<file path="src/rtl/uart_rx.sv">
// uart_rx: 2-flop synchronised UART receiver, LSB first, one stop bit.
// Define URX_PARITY_EN to add an even-parity bit and the out_urx_pe flag.
module uart_rx #(
  parameter int DATA_W       = 6,
  parameter int CLKS_PER_BIT = 16
) (
  input  logic              in_clk,
  input  logic              in_rst,
  input  logic              in_urx,
  output logic [DATA_W-1:0] out_urx_data,
  output logic              out_urx_dv,
  output logic              out_urx_bs,
`ifdef URX_PARITY_EN
  output logic              out_urx_pe,
`endif
  output logic              out_urx_fe
);

  localparam int CW = $clog2(CLKS_PER_BIT);
  localparam int IW = (DATA_W > 1) ? $clog2(DATA_W) : 1;
  localparam logic [CW-1:0] CNT_MID = CW'((CLKS_PER_BIT - 1) / 2);
  localparam logic [CW-1:0] CNT_END = CW'(CLKS_PER_BIT - 1);
  localparam logic [IW-1:0] IDX_END = IW'(DATA_W - 1);

  typedef enum logic [2:0] {
    IDLE,
    START,
    DATA,
`ifdef URX_PARITY_EN
    PARITY,
`endif
    STOP
  } state_t;

  logic sync1, sync2, line_q;
  logic line, fall, tick;

  state_t            state, state_n;
  logic [CW-1:0]     cnt, cnt_n;
  logic [IW-1:0]     idx, idx_n;
  logic [DATA_W-1:0] sh, sh_n;
  logic [DATA_W-1:0] data_n;
  logic              dv_n, bs_n, fe_n;
`ifdef URX_PARITY_EN
  logic              pe_n;
`endif

  assign line = sync2;
  assign fall = line_q & ~line;
  assign tick = (cnt == CNT_END);

  // line_q holds the previous synchronised sample for edge detection
  always_ff @(posedge in_clk or posedge in_rst) begin
    if (in_rst) begin
      sync1  <= 1'b1;
      sync2  <= 1'b1;
      line_q <= 1'b1;
    end else begin
      sync1  <= in_urx;
      sync2  <= sync1;
      line_q <= sync2;
    end
  end

  always_ff @(posedge in_clk or posedge in_rst) begin
    if (in_rst) begin
      state        <= IDLE;
      cnt          <= '0;
      idx          <= '0;
      sh           <= '0;
      out_urx_data <= '0;
      out_urx_dv   <= 1'b0;
      out_urx_bs   <= 1'b0;
      out_urx_fe   <= 1'b0;
`ifdef URX_PARITY_EN
      out_urx_pe   <= 1'b0;
`endif
    end else begin
      state        <= state_n;
      cnt          <= cnt_n;
      idx          <= idx_n;
      sh           <= sh_n;
      out_urx_data <= data_n;
      out_urx_dv   <= dv_n;
      out_urx_bs   <= bs_n;
      out_urx_fe   <= fe_n;
`ifdef URX_PARITY_EN
      out_urx_pe   <= pe_n;
`endif
    end
  end

  always_comb begin
    state_n = state;
    cnt_n   = cnt + 1'b1;
    idx_n   = idx;
    sh_n    = sh;
    data_n  = out_urx_data;
    dv_n    = 1'b0;
    bs_n    = out_urx_bs;
    fe_n    = out_urx_fe;
`ifdef URX_PARITY_EN
    pe_n    = out_urx_pe;
`endif
    unique case (state)
      IDLE: begin
        cnt_n = '0;
        if (fall) begin
          state_n = START;
          bs_n    = 1'b1;
          fe_n    = 1'b0;
`ifdef URX_PARITY_EN
          pe_n    = 1'b0;
`endif
        end
      end
      START: begin
        if (cnt == CNT_MID) begin
          cnt_n = '0;
          idx_n = '0;
          if (line) begin
            state_n = IDLE;
            bs_n    = 1'b0;
          end else begin
            state_n = DATA;
          end
        end
      end
      DATA: begin
        // counter was re-zeroed mid start bit, so each wrap is mid data bit
        if (tick) begin
          cnt_n     = '0;
          sh_n[idx] = line;
          idx_n     = idx + 1'b1;
          if (idx == IDX_END) begin
`ifdef URX_PARITY_EN
            state_n = PARITY;
`else
            state_n = STOP;
`endif
          end
        end
      end
`ifdef URX_PARITY_EN
      PARITY: begin
        if (tick) begin
          cnt_n   = '0;
          pe_n    = ^{sh, line};
          state_n = STOP;
        end
      end
`endif
      STOP: begin
        if (tick) begin
          cnt_n   = '0;
          state_n = IDLE;
          bs_n    = 1'b0;
          if (line) begin
            data_n = sh;
            dv_n   = 1'b1;
          end else begin
            fe_n   = 1'b1;
          end
        end
      end
      default: state_n = IDLE;
    endcase
  end

endmodule
</file>
<file path="config.mk">
export PLATFORM = asap7
export DESIGN_NAME = uart_rx
export DESIGN_NICKNAME = d
export VERILOG_FILES = /design/src/rtl/uart_rx.sv
export SDC_FILE = /design/constraint.sdc
export NUM_CORES = 1
export LEC_CHECK = 0
export ABC_AREA = 1
export ABC_CLOCK_PERIOD_IN_PS = 240
export BUFFER_PORTS_ARGS = -buffer_cell BUFx2_ASAP7_75t_R
export CORE_ASPECT_RATIO = 0.7
export CORE_MARGIN = 1.5
export CORE_UTILIZATION = 50
export CORNER = TC
export CTS_BUF_LIST = BUFx2_ASAP7_75t_R
export DETAILED_ROUTE_END_ITERATION = 6
export PLACE_DENSITY_LB_ADDON = 0.05
export SLEW_MARGIN = 20
export SYNTH_ARGS = -nofsm -noshare
export SYNTH_HDL_FRONTEND = slang
export SYNTH_SLANG_ARGS = --single-unit
export TNS_END_PERCENT = 50
</file>
<file path="constraint.sdc">
# times in ps, capacitances in fF
create_clock -name in_clk -period 240 [get_ports in_clk]
set_input_delay 12 -clock in_clk [delete_from_list [all_inputs] [get_ports in_clk]]
set_output_delay 12 -clock in_clk [all_outputs]
set_load 5 [all_outputs]
</file>
==> run_summary.xml, run 1 <==
<?xml version="1.0" encoding="UTF-8"?>
<metrics>
  <group name="run_status">
    <metric name="outcome" unit="">finished with violations</metric>
    <metric name="failed_checks" unit="">negative hold slack</metric>
  </group>
  <group name="clock_tree">
    <metric name="insertion_delay" unit="ps">53</metric>
    <metric name="tritoncts_num_sinks" unit="">27</metric>
    <metric name="post_cts_resized" unit="">0</metric>
    <metric name="root_buffer" unit="">BUFx2_ASAP7_75t_R</metric>
    <metric name="cts_buffers" unit="">3</metric>
    <metric name="clk_pin_slew" unit="ps">48</metric>
    <metric name="cts.htree.levels" unit="">1</metric>
    <metric name="clock_path_buffers" unit="">2</metric>
    <metric name="cts_tree" unit="">done</metric>
  </group>
  <group name="timing">
    <metric name="finalHoldViolations" unit="">1</metric>
    <metric name="min_period_over_period" unit="">0.969</metric>
    <metric name="fin_setup_tns" unit="ps">0</metric>
    <metric name="clock.fmax" unit="MHz">4300</metric>
    <metric name="max_slew.worst_pin.slew" unit="ps">147</metric>
    <metric name="max_slew_margin" unit="">0.541</metric>
    <metric name="hold_ws" unit="ps">-0.00283</metric>
    <metric name="final_max_slew_viol_count" unit="">0</metric>
    <metric name="grt_setup_unrepaired" unit="">yes</metric>
    <metric name="timing.final.crit_period" unit="ps">233</metric>
    <metric name="clock_skew" unit="ps">5.80</metric>
    <metric name="finalSetupViolCount" unit="">0</metric>
  </group>
  <group name="floorplan">
    <metric name="die-area" unit="sq um">90.7</metric>
    <metric name="floorplan.initialDensity" unit="">0.531</metric>
    <metric name="row_count" unit="">19</metric>
    <metric name="core_outline_area" unit="sq um">39.6</metric>
    <metric name="io_pins" unit="">12</metric>
    <metric name="die_width" unit="um">10.8</metric>
    <metric name="die_boundary_height" unit="um">8.43</metric>
  </group>
  <group name="logic_synthesis">
    <metric name="synth_area_per_cell" unit="sq um">0.142</metric>
    <metric name="post-synth-top-count-cell" unit="">INVx1_ASAP7_75t_R</metric>
    <metric name="synth_area_leaders" unit="">DFFASRHQNx1_ASAP7_75t_R, OAI21x1_ASAP7_75t_R, NAND2x1_ASAP7_75t_R</metric>
    <metric name="postSynth.topFlopCell" unit="">DFFASRHQNx1_ASAP7_75t_R</metric>
    <metric name="cells_after_synthesis" unit="">148</metric>
    <metric name="synth.ff_latch_count" unit="">27</metric>
    <metric name="synthesis.area" unit="sq um">21.1</metric>
    <metric name="synth.lib_cells_used.distinct" unit="">24</metric>
    <metric name="seq_area_frac_synth" unit="">0.486</metric>
    <metric name="synth-warning-count" unit="">1</metric>
    <metric name="synth_area_leader_cell" unit="">DFFASRHQNx1_ASAP7_75t_R</metric>
    <metric name="synth_commonest_cells" unit="">INVx1_ASAP7_75t_R, DFFASRHQNx1_ASAP7_75t_R, NAND2x1_ASAP7_75t_R</metric>
    <metric name="postSynth.asyncResetShare" unit="">1.00</metric>
    <metric name="yosysTopAreaCellShare" unit="">0.486</metric>
  </group>
  <group name="run">
    <metric name="max_cap_viol_count" unit="">0</metric>
  </group>
  <group name="routing">
    <metric name="route.detailed.vias_per_inst" unit="">5.57</metric>
    <metric name="drt_drc_violations_left" unit="">0</metric>
    <metric name="route.layer.m2.wl" unit="um">145</metric>
    <metric name="detailedRoute.firstIterationViolations" unit="">21</metric>
    <metric name="drt-wirelength-per-cell" unit="um">1.33</metric>
    <metric name="top_sig_layer" unit="">M5</metric>
    <metric name="wl_m4" unit="um">20</metric>
    <metric name="drt_pre_antenna_iters" unit="">2</metric>
    <metric name="dr_wl_m3" unit="um">148</metric>
    <metric name="drt_total_wl" unit="um">319</metric>
    <metric name="ant_nets" unit="">0</metric>
    <metric name="dr_total_vias" unit="">1332</metric>
  </group>
  <group name="power">
    <metric name="p_int" unit="mW">0.219</metric>
    <metric name="vdd.ir_drop.worst" unit="mV">6.50</metric>
    <metric name="post-layout-total-power" unit="mW">0.399</metric>
    <metric name="power_switching_share" unit="">0.451</metric>
    <metric name="leakagePower" unit="nW">17.5</metric>
    <metric name="clockPowerShare" unit="">0.142</metric>
    <metric name="comb_power_share" unit="">0.478</metric>
    <metric name="powerDensity" unit="nW/um^2">15800</metric>
    <metric name="switching_power" unit="mW">0.180</metric>
    <metric name="p_seq_frac" unit="">0.380</metric>
  </group>
  <group name="placement">
    <metric name="detailedPlacementHpwl" unit="um">253</metric>
    <metric name="placedInstanceArea" unit="sq um">24.5</metric>
    <metric name="place.port_buffers" unit="">11</metric>
    <metric name="gpl.final_weighted_congestion" unit="">0.515</metric>
  </group>
  <group name="finish">
    <metric name="drive_gt1_frac" unit="">0.254</metric>
    <metric name="final_net_count" unit="">205</metric>
    <metric name="final_area" unit="sq um">25.2</metric>
    <metric name="flow.area_growth_from_synthesis" unit="%">19.7</metric>
    <metric name="filler_cells" unit="">219</metric>
    <metric name="antennaDiodeCount" unit="">0</metric>
  </group>
  <group name="critical_path">
    <metric name="critPathMaxFanout" unit="">13</metric>
    <metric name="worst_ep_arrival_time" unit="ps">287</metric>
    <metric name="crit_required" unit="ps">295</metric>
    <metric name="worstSetupPathType" unit="">reg2reg</metric>
    <metric name="worst_setup_path_end_kind" unit="">flip-flop</metric>
    <metric name="worstSetupStartpointType" unit="">flip-flop</metric>
  </group>
  <group name="grt">
    <metric name="global_route_wire_length_before_repair" unit="um">550</metric>
    <metric name="overflow" unit="">0</metric>
    <metric name="grt_usage" unit="">0.0470</metric>
    <metric name="pin_count_of_the_biggest_net_entering_global_routing" unit="">17</metric>
    <metric name="number_of_global_route_vias_before_repair" unit="">1253</metric>
  </group>
  <group name="hold_path">
    <metric name="worstHoldPathType" unit="">in2async</metric>
  </group>
</metrics>
path summary, 6_finish.rpt:
path	start	to	slack [ps]	depth (start not counted)
worst max-delay path	cnt[2]	out_urx_data[2]	7	5
worst min-delay path	in_rst	sh[5]	-0.003	3
worst max register to register	cnt[2]	out_urx_data[2]	7	5
worst min register to register	sync1	line	46	1
max in group asynchronous	in_rst	sh[2]	152	4
min in group in_clk	in_urx	sync1	19	5
through the flow:
step | util | cells | setup WS [ps]
finish | 0.636 | 239 | 7.34
global placement | 0.617 | 229 | 12.3
floorplan | - | 174 | 15.0
global route | 0.636 | 239 | -1.07
CTS | 0.636 | 239 | 6.66
detailed placement | 0.617 | 229 | 8.56
area by class of cell:
class                   instances  area (sq um)  area share
flip-flops and latches         27          10.2       0.406
multi-input cells              83          8.78       0.348
clock inverters                 1        0.0875     0.00347
tie cells                      27          1.18      0.0468
well taps                      38          1.11      0.0440
inverters                      35          1.65      0.0654
repair buffers                 25          1.95      0.0775
clock buffers                   3         0.219     0.00868
sequential cells by signal, summed over array words and instances (netlist names):
| name | flops |
|---|---|
| out_urx_dv | 1 |
| line_q | 1 |
| out_urx_data | 6 |
| idx | 3 |
| line | 1 |
| out_urx_fe | 1 |
| sh | 6 |
| state | 2 |
| cnt | 4 |
| out_urx_bs | 1 |
| sync1 | 1 |
logic make-up after synthesis:
family          Yosys count  share of synthesized area
simple gates             52                      0.252
buf+inv                  37                     0.0949
compound gates           30                      0.157
other cells               1                    0.00208
xor+xnor                  1                    0.00762
flops                    27                      0.486
routing by layer:
metal | GRT usage | vias to the layer above
M2 | 0.115 | 744
M6 | 0 | 0
M4 | 0.0163 | 8
M7 | 0 | -
M1 | - | 525
M5 | 0.00816 | 0
M3 | 0.0900 | 55
worst max-delay path, cell delays in order (launching register included):
cell and delay, ps:
DFFASRHQNx1_ASAP7_75t_R 88, NOR2x2_ASAP7_75t_R 22, NAND2x2_ASAP7_75t_R 14, OR3x2_ASAP7_75t_R 65, NAND2x1_ASAP7_75t_R 28, OAI21x1_ASAP7_75t_R 14
placed cells by master, fill, tap and decap left out, types with 2 or more instances in the layout:
master	instances
DFFASRHQNx1_ASAP7_75t_R	27
INVx2_ASAP7_75t_R	2
AO21x1_ASAP7_75t_R	7
OA21x2_ASAP7_75t_R	2
OR3x1_ASAP7_75t_R	3
NOR2x2_ASAP7_75t_R	3
NAND2x1_ASAP7_75t_R	19
BUFx3_ASAP7_75t_R	9
NOR3x1_ASAP7_75t_R	2
INVx3_ASAP7_75t_R	3
TIEHIx1_ASAP7_75t_R	27
AND3x1_ASAP7_75t_R	2
OAI21x1_ASAP7_75t_R	16
INVx1_ASAP7_75t_R	30
AOI21x1_ASAP7_75t_R	3
NOR2x1_ASAP7_75t_R	11
AND2x2_ASAP7_75t_R	4
NAND2x2_ASAP7_75t_R	6
BUFx2_ASAP7_75t_R	19
timing repair:
item | CTS | global route
setup endpoints to repair | 2 | 7
hold buffers | 5 | 0
setup buffers | 1 | 0
pin swaps | 0 | 1
hold endpoints to repair | 13 | 0
power groups by stage:
stage	sequential [mW]	combinational, mW	clock [mW]
final	0.152	0.191	0.0568
after global routing	0.153	0.198	0.0611
after CTS	0.152	0.190	0.0582
after detailed placement	0.158	0.182	0
after global placement	0.157	0.183	0
after floorplan	0.165	0.138	0
No activity file was read; power rests on OpenSTA's default activity.
==> run 2: changes to the inputs <==
- ABC_AREA: 1 -> default
==> run 2 against run 1 <==
  * The run ends with negative setup slack unresolved
  * Maximum frequency fell by 7.0%
  * Sequential cell count stayed put
  * Final cell count down 4.2%
  * Synthesized cell count down 7.4%
  * Critical path type unchanged
  * Largest power group unchanged
  * Highest routed layer unchanged
==> run_summary.xml, run 2 <==
<?xml version="1.0" encoding="UTF-8"?>
<metrics>
  <group name="grt">
    <metric name="overflow" unit="">0</metric>
    <metric name="global_route_wire_length_before_repair" unit="um">587</metric>
    <metric name="number_of_global_route_vias_before_repair" unit="">1289</metric>
    <metric name="grt_usage" unit="">0.0502</metric>
    <metric name="pin_count_of_the_biggest_net_entering_global_routing" unit="">17</metric>
  </group>
  <group name="floorplan">
    <metric name="core_outline_area" unit="sq um">39.1</metric>
    <metric name="io_pins" unit="">12</metric>
    <metric name="die_width" unit="um">10.6</metric>
    <metric name="floorplan.initialDensity" unit="">0.522</metric>
    <metric name="row_count" unit="">19</metric>
    <metric name="die_boundary_height" unit="um">8.34</metric>
    <metric name="die-area" unit="sq um">88.7</metric>
  </group>
  <group name="finish">
    <metric name="antennaDiodeCount" unit="">0</metric>
    <metric name="ff_latch_area" unit="sq um">10.2</metric>
    <metric name="filler_cells" unit="">193</metric>
    <metric name="final_area" unit="sq um">24.9</metric>
    <metric name="final_net_count" unit="">195</metric>
    <metric name="biggestRegsByFlops" unit="">out_urx_data (6), sh (6), cnt (4)</metric>
    <metric name="most-common-layout-cells" unit="">DFFASRHQNx1_ASAP7_75t_R, TIEHIx1_ASAP7_75t_R, INVx1_ASAP7_75t_R, BUFx2_ASAP7_75t_R, BUFx3_ASAP7_75t_R</metric>
    <metric name="drive_gt1_frac" unit="">0.314</metric>
    <metric name="flow.area_growth_from_synthesis" unit="%">22.2</metric>
    <metric name="multi_input_area" unit="sq um">8.44</metric>
  </group>
  <group name="logic_synthesis">
    <metric name="seq_area_frac_synth" unit="">0.502</metric>
    <metric name="synth_commonest_cells" unit="">DFFASRHQNx1_ASAP7_75t_R, INVx1_ASAP7_75t_R, AOI21x1_ASAP7_75t_R</metric>
    <metric name="synth.ff_latch_count" unit="">27</metric>
    <metric name="synth_area_leader_cell" unit="">DFFASRHQNx1_ASAP7_75t_R</metric>
    <metric name="cells_after_synthesis" unit="">137</metric>
    <metric name="postSynth.asyncResetShare" unit="">1.00</metric>
    <metric name="post-synth-top-count-cell" unit="">DFFASRHQNx1_ASAP7_75t_R</metric>
    <metric name="synthesis.area" unit="sq um">20.4</metric>
    <metric name="synth.lib_cells_used.distinct" unit="">27</metric>
    <metric name="synth_area_per_cell" unit="sq um">0.149</metric>
    <metric name="synth-warning-count" unit="">1</metric>
    <metric name="postSynth.topFlopCell" unit="">DFFASRHQNx1_ASAP7_75t_R</metric>
    <metric name="yosysTopAreaCellShare" unit="">0.502</metric>
    <metric name="synth_area_leaders" unit="">DFFASRHQNx1_ASAP7_75t_R, AOI21x1_ASAP7_75t_R, INVx1_ASAP7_75t_R</metric>
  </group>
  <group name="critical_path">
    <metric name="worst_ep_arrival_time" unit="ps">290</metric>
    <metric name="worst_setup_path_end_kind" unit="">flip-flop</metric>
    <metric name="path_cells" unit="">OR4x1, BUFx6f, OR5x1, AO32x1, INVx1</metric>
    <metric name="worstSetupStartpointType" unit="">flip-flop</metric>
    <metric name="path_buf_inv" unit="">2</metric>
    <metric name="slowest_stage" unit="">DFFASRHQNx1_ASAP7_75t_R</metric>
    <metric name="regToRegStartpoint" unit="">cnt[3]</metric>
    <metric name="r2r-end" unit="">state[0]</metric>
    <metric name="ff2ff_setup_slack" unit="ps">-10</metric>
    <metric name="critPathMaxFanout" unit="">5</metric>
    <metric name="crit_path_max_incr_delay" unit="ps">70</metric>
    <metric name="worstSetupPathType" unit="">reg2reg</metric>
    <metric name="critical-path-top-delay-family" unit="">simple AND/OR/NAND/NOR gates</metric>
    <metric name="worstRegToRegCells" unit="">5</metric>
    <metric name="crit_required" unit="ps">279</metric>
  </group>
  <group name="timing">
    <metric name="final.setup.worst_slack" unit="ps">-10.2</metric>
    <metric name="hold_ws" unit="ps">1.84</metric>
    <metric name="timing.final.crit_period" unit="ps">250</metric>
    <metric name="clock_skew" unit="ps">6.19</metric>
    <metric name="clock.fmax" unit="MHz">4000</metric>
    <metric name="grt_setup_unrepaired" unit="">yes</metric>
    <metric name="final_max_slew_viol_count" unit="">0</metric>
    <metric name="finalHoldViolations" unit="">0</metric>
    <metric name="max_slew.worst_pin.slew" unit="ps">147</metric>
    <metric name="min_period_over_period" unit="">1.04</metric>
    <metric name="max_slew_margin" unit="">0.540</metric>
    <metric name="finalSetupViolCount" unit="">10</metric>
    <metric name="fin_setup_tns" unit="ps">-50.5</metric>
  </group>
  <group name="power">
    <metric name="post-layout-total-power" unit="mW">0.500</metric>
    <metric name="leakagePower" unit="nW">18.9</metric>
    <metric name="powerDensity" unit="nW/um^2">20100</metric>
    <metric name="vdd.ir_drop.worst" unit="mV">4.25</metric>
  </group>
  <group name="placement">
    <metric name="placedInstanceArea" unit="sq um">24.1</metric>
    <metric name="detailedPlacementHpwl" unit="um">261</metric>
    <metric name="place.port_buffers" unit="">11</metric>
    <metric name="gpl.final_weighted_congestion" unit="">0.519</metric>
  </group>
  <group name="clock_tree">
    <metric name="tritoncts_num_sinks" unit="">27</metric>
    <metric name="root_buffer" unit="">BUFx2_ASAP7_75t_R</metric>
    <metric name="cts_buffers" unit="">3</metric>
    <metric name="cts.htree.levels" unit="">1</metric>
    <metric name="cts_tree" unit="">done</metric>
    <metric name="insertion_delay" unit="ps">53</metric>
    <metric name="clk_pin_slew" unit="ps">47</metric>
    <metric name="clock_path_buffers" unit="">2</metric>
  </group>
  <group name="run">
    <metric name="max_cap_viol_count" unit="">0</metric>
  </group>
  <group name="routing">
    <metric name="dr_wl_m3" unit="um">159</metric>
    <metric name="detailedRoute.firstIterationViolations" unit="">21</metric>
    <metric name="drt_total_wl" unit="um">340</metric>
    <metric name="ant_nets" unit="">0</metric>
    <metric name="drt_pre_antenna_iters" unit="">2</metric>
    <metric name="dr_total_vias" unit="">1386</metric>
    <metric name="wl_m4" unit="um">35</metric>
    <metric name="route.detailed.vias_per_inst" unit="">6.05</metric>
    <metric name="drt-wirelength-per-cell" unit="um">1.48</metric>
    <metric name="drt_drc_violations_left" unit="">0</metric>
    <metric name="route.layer.m2.wl" unit="um">139</metric>
  </group>
  <group name="hold_path">
    <metric name="min_delay_path_depth" unit="">4</metric>
    <metric name="hp-start" unit="">in_urx</metric>
    <metric name="hold_end" unit="">sync1</metric>
    <metric name="worstHoldPathType" unit="">in2reg</metric>
  </group>
  <group name="run_status">
    <metric name="outcome" unit="">finished with violations</metric>
    <metric name="failed_checks" unit="">negative setup slack</metric>
  </group>
</metrics>
## run 2: cell types whose count changed after synthesis, sizes merged, moves of 6 or more
| cell | before | now |
|---|---|---|
| NAND2 | 25 | 6 |
| AOI21 | 3 | 9 |
| BUF | 2 | 8 |
| NOR2 | 14 | 7 |
| OAI21 | 16 | 5 |
| INV | 35 | 21 |
## run 2: cells by family (layout without fill, tap and decap cells)
family,count (synthesis),after routing,share of synthesized area
flops,27,27,0.502
buf+inv,29,57,0.0822
other cells,1,27,0.00214
xor+xnor,2,2,0.0157
simple gates,50,50,0.246
compound gates,28,28,0.152
## run 2: layout make-up
class / count / share of cell area
flip-flops and latches: 27 / 0.411
multi-input cells: 80 / 0.339
repair buffers: 32 / 0.108
clock buffers: 3 / 0.00878
clock inverters: 1 / 0.00351
inverters: 21 / 0.0386
well taps: 38 / 0.0445
tie cells: 27 / 0.0474
## run 2: report_power, final
group	internal (mW)	switching (mW)	total (mW)
clock	0.0152	0.0419	0.0571
combinational	0.129	0.131	0.260
sequential	0.152	0.0306	0.183
total	0.296	0.204	0.500
## run 2: worst reg2reg max path: cells and delay by family (launching register included)
kind | cells | stage delay, ps
AO/OA/AOI/OAI | 1 | 32
flip-flops | 1 | 70
buffers and inverters | 2 | 36
AND/OR/NAND/NOR | 2 | 99
## run 2: worst max path at each step
stage / start / to / slack [ps] / depth (start not counted)
2_1_floorplan: cnt[0] / sh[4] / -18 / 4
5_1_grt: cnt[3] / state[0] / -13 / 5
3_5_place_dp: cnt[3] / state[0] / -2 / 5
4_1_cts: cnt[0] / state[0] / -11 / 5
3_3_place_gp: cnt[3] / state[0] / 0.7 / 5
6_report: cnt[3] / state[0] / -10 / 5
## run 2: per-stage QoR
stage / instances / setup WS (ps) / utilization
after global placement: 218 / 0.733 / 0.616
after detailed placement: 218 / -1.87 / 0.616
after CTS: 227 / -10.6 / 0.633
after global routing: 229 / -13.1 / 0.638
after floorplan: 163 / -17.5 / -
final: 229 / -10.2 / 0.638
## run 2: per-layer routing
metal  share of wire  up-vias  track usage
M1                 -      539            -
M2              0.41      769        0.122
M3              0.47       70       0.0952
M4              0.10        8       0.0215
M5             0.015        0      0.00628
M6                 0        0            0
M7                 0        -            0
## run 2: repair_timing
item,in CTS,in global routing
resized for setup,0,1
pin swaps,4,3
hold buffers,4,1
endpoints found under the hold margin,13,1
setup endpoints to repair,8,11
setup buffers,1,1
==> run 3: changes to the inputs <==
- CORE_UTILIZATION: 50 -> 25
- GPL_ROUTABILITY_DRIVEN: default -> 1
- SKIP_CTS_REPAIR_TIMING: default -> 1
==> run 3 against run 2 <==
  * The run ends with negative hold slack, negative setup slack unresolved
  * Critical endpoint is now out_urx_fe
  * Via count increased by 2.9%
  * Register-to-register slack improved by 4 ps
  * Critical path type unchanged
  * Final cell count up 9.2%
  * Worst hold slack got worse by 1.9 ps
==> run_summary.xml, run 3 (synthesis gave the netlist of run 2 again) <==
<?xml version="1.0" encoding="UTF-8"?>
<metrics>
  <group name="floorplan">
    <metric name="die_width" unit="um">13.8</metric>
    <metric name="die_boundary_height" unit="um">10.6</metric>
    <metric name="io_pins" unit="">12</metric>
    <metric name="floorplan.initialDensity" unit="">0.260</metric>
    <metric name="row_count" unit="">27</metric>
    <metric name="core_outline_area" unit="sq um">78.3</metric>
    <metric name="die-area" unit="sq um">146</metric>
  </group>
  <group name="routing">
    <metric name="drt_drc_violations_left" unit="">0</metric>
    <metric name="drt_total_wl" unit="um">408</metric>
    <metric name="route.detailed.vias_per_inst" unit="">5.70</metric>
    <metric name="detailedRoute.firstIterationViolations" unit="">23</metric>
    <metric name="drt-wirelength-per-cell" unit="um">1.63</metric>
    <metric name="drt_pre_antenna_iters" unit="">2</metric>
    <metric name="dr_total_vias" unit="">1426</metric>
    <metric name="ant_nets" unit="">0</metric>
  </group>
  <group name="power">
    <metric name="p_seq_frac" unit="">0.358</metric>
    <metric name="p_int" unit="mW">0.303</metric>
    <metric name="powerDensity" unit="nW/um^2">19800</metric>
    <metric name="post-layout-total-power" unit="mW">0.512</metric>
    <metric name="leakagePower" unit="nW">19.9</metric>
    <metric name="vdd.ir_drop.worst" unit="mV">4.07</metric>
    <metric name="comb_power_share" unit="">0.527</metric>
    <metric name="power_switching_share" unit="">0.408</metric>
    <metric name="switching_power" unit="mW">0.209</metric>
    <metric name="clockPowerShare" unit="">0.115</metric>
  </group>
  <group name="grt">
    <metric name="grt_usage" unit="">0.0357</metric>
    <metric name="global_route_wire_length_before_repair" unit="um">662</metric>
    <metric name="pin_count_of_the_biggest_net_entering_global_routing" unit="">17</metric>
    <metric name="overflow" unit="">0</metric>
    <metric name="number_of_global_route_vias_before_repair" unit="">1268</metric>
  </group>
  <group name="clock_tree">
    <metric name="cts_tree" unit="">done</metric>
    <metric name="clk_pin_slew" unit="ps">52</metric>
    <metric name="cts_buffers" unit="">3</metric>
    <metric name="clock_path_buffers" unit="">2</metric>
    <metric name="cts.htree.levels" unit="">1</metric>
    <metric name="root_buffer" unit="">BUFx2_ASAP7_75t_R</metric>
    <metric name="tritoncts_num_sinks" unit="">27</metric>
    <metric name="insertion_delay" unit="ps">55</metric>
  </group>
  <group name="finish">
    <metric name="filler_cells" unit="">410</metric>
    <metric name="multi_input_area" unit="sq um">8.44</metric>
    <metric name="flow.area_growth_from_synthesis" unit="%">26.9</metric>
    <metric name="most-common-layout-cells" unit="">DFFASRHQNx1_ASAP7_75t_R, TIEHIx1_ASAP7_75t_R, INVx1_ASAP7_75t_R, BUFx2_ASAP7_75t_R, BUFx3_ASAP7_75t_R</metric>
    <metric name="ff_latch_area" unit="sq um">10.2</metric>
    <metric name="drive_gt1_frac" unit="">0.332</metric>
    <metric name="antennaDiodeCount" unit="">0</metric>
    <metric name="final_area" unit="sq um">25.9</metric>
    <metric name="final_net_count" unit="">200</metric>
    <metric name="finish.cell_count_without_fillers" unit="">250</metric>
    <metric name="biggestRegsByFlops" unit="">out_urx_data (6), sh (6), cnt (4)</metric>
  </group>
  <group name="timing">
    <metric name="fin_setup_tns" unit="ps">-10.1</metric>
    <metric name="max_slew_margin" unit="">0.540</metric>
    <metric name="final.setup.worst_slack" unit="ps">-5.92</metric>
    <metric name="hold_ws" unit="ps">-0.00961</metric>
    <metric name="clock_skew" unit="ps">6.93</metric>
    <metric name="finalSetupViolCount" unit="">7</metric>
    <metric name="finalHoldViolations" unit="">1</metric>
    <metric name="timing.final.crit_period" unit="ps">246</metric>
    <metric name="clock.fmax" unit="MHz">4070</metric>
    <metric name="final_max_slew_viol_count" unit="">0</metric>
    <metric name="grt_setup_unrepaired" unit="">yes</metric>
    <metric name="max_slew.worst_pin.slew" unit="ps">147</metric>
    <metric name="min_period_over_period" unit="">1.02</metric>
  </group>
  <group name="critical_path">
    <metric name="regToRegStartpoint" unit="">cnt[0]</metric>
    <metric name="path_buf_inv" unit="">2</metric>
    <metric name="worstSetupStartpointType" unit="">flip-flop</metric>
    <metric name="path_cells" unit="">OR4x1, BUFx3, BUFx6f, OR3x1, AO21x1, OAI21x1</metric>
    <metric name="crit_required" unit="ps">276</metric>
    <metric name="critPathMaxFanout" unit="">4</metric>
    <metric name="critical-path-top-delay-family" unit="">simple AND/OR/NAND/NOR gates</metric>
    <metric name="r2r-end" unit="">out_urx_fe</metric>
    <metric name="worst_ep_arrival_time" unit="ps">282</metric>
    <metric name="worstSetupPathType" unit="">reg2reg</metric>
    <metric name="slowest_stage" unit="">DFFASRHQNx1_ASAP7_75t_R</metric>
    <metric name="ff2ff_setup_slack" unit="ps">-6</metric>
    <metric name="worst_setup_path_end_kind" unit="">flip-flop</metric>
    <metric name="crit_path_max_incr_delay" unit="ps">70</metric>
    <metric name="worstRegToRegCells" unit="">6</metric>
  </group>
  <group name="placement">
    <metric name="dp_cells" unit="">240</metric>
    <metric name="detailedPlace.worstSlack" unit="ps">-1.55</metric>
    <metric name="place.port_buffers" unit="">11</metric>
    <metric name="gpl.final_weighted_congestion" unit="">0.498</metric>
    <metric name="detailedPlacementHpwl" unit="um">319</metric>
    <metric name="placedInstanceArea" unit="sq um">25.0</metric>
  </group>
  <group name="run">
    <metric name="max_cap_viol_count" unit="">0</metric>
  </group>
  <group name="run_status">
    <metric name="failed_checks" unit="">negative hold slack, negative setup slack</metric>
    <metric name="outcome" unit="">finished with violations</metric>
  </group>
  <group name="hold_path">
    <metric name="worstHoldPathType" unit="">in2async</metric>
  </group>
</metrics>
-- run 3: worst max path at each step --
stage / start / slack [ps] / depth (start not counted) / to
CTS: cnt[3] / -9 / 5 / state[0]
detailed placement: cnt[3] / -2 / 5 / state[0]
floorplan: cnt[0] / -18 / 4 / sh[4]
global route: cnt[0] / -12 / 6 / out_urx_fe
global placement: cnt[2] / 2 / 5 / state[0]
finish: cnt[0] / -6 / 6 / out_urx_fe
-- run 3: cell type report --
type,count,share of cell area
Clock buffer,3,0.00845
Clock inverter,1,0.00338
Inverter,21,0.0372
Multi-Input combinational cell,80,0.326
Sequential cell,27,0.395
Tap cell,54,0.0608
Tie cell,27,0.0456
Timing Repair Buffer,37,0.123
-- run 3: worst register-to-register path, stage delays in order (launching register included) --
cell and delay [ps]:
DFFASRHQNx1_ASAP7_75t_R 70, OR4x1_ASAP7_75t_R 54, BUFx3_ASAP7_75t_R 28, BUFx6f_ASAP7_75t_R 17, OR3x1_ASAP7_75t_R 28, AO21x1_ASAP7_75t_R 24
OAI21x1_ASAP7_75t_R 9
-- run 3: through the flow --
stage,hold slack [ps],util
2_1_floorplan,1.62,-
5_1_grt,3.87,0.330
3_3_place_gp,17.7,0.320
4_1_cts,-53.5,0.324
6_report,-0.00961,0.330
3_5_place_dp,18.0,0.320
-- run 3: power by group through the flow --
stage               combinational [mW]  sequential [mW]  clock, mW
global placement                 0.269            0.186          0
finish                           0.270            0.183     0.0590
global route                     0.284            0.187     0.0647
detailed placement               0.269            0.187          0
floorplan                        0.200            0.188          0
CTS                              0.269            0.183     0.0609
-- run 3: routing by layer --
layer	wire, um	up-vias	track usage
M5	6	0	0.00711
M4	16	9	0.0123
M7	0	-	0
M2	202	827	0.0904
M3	182	41	0.0637
M6	0	0	0
M1	-	549	-
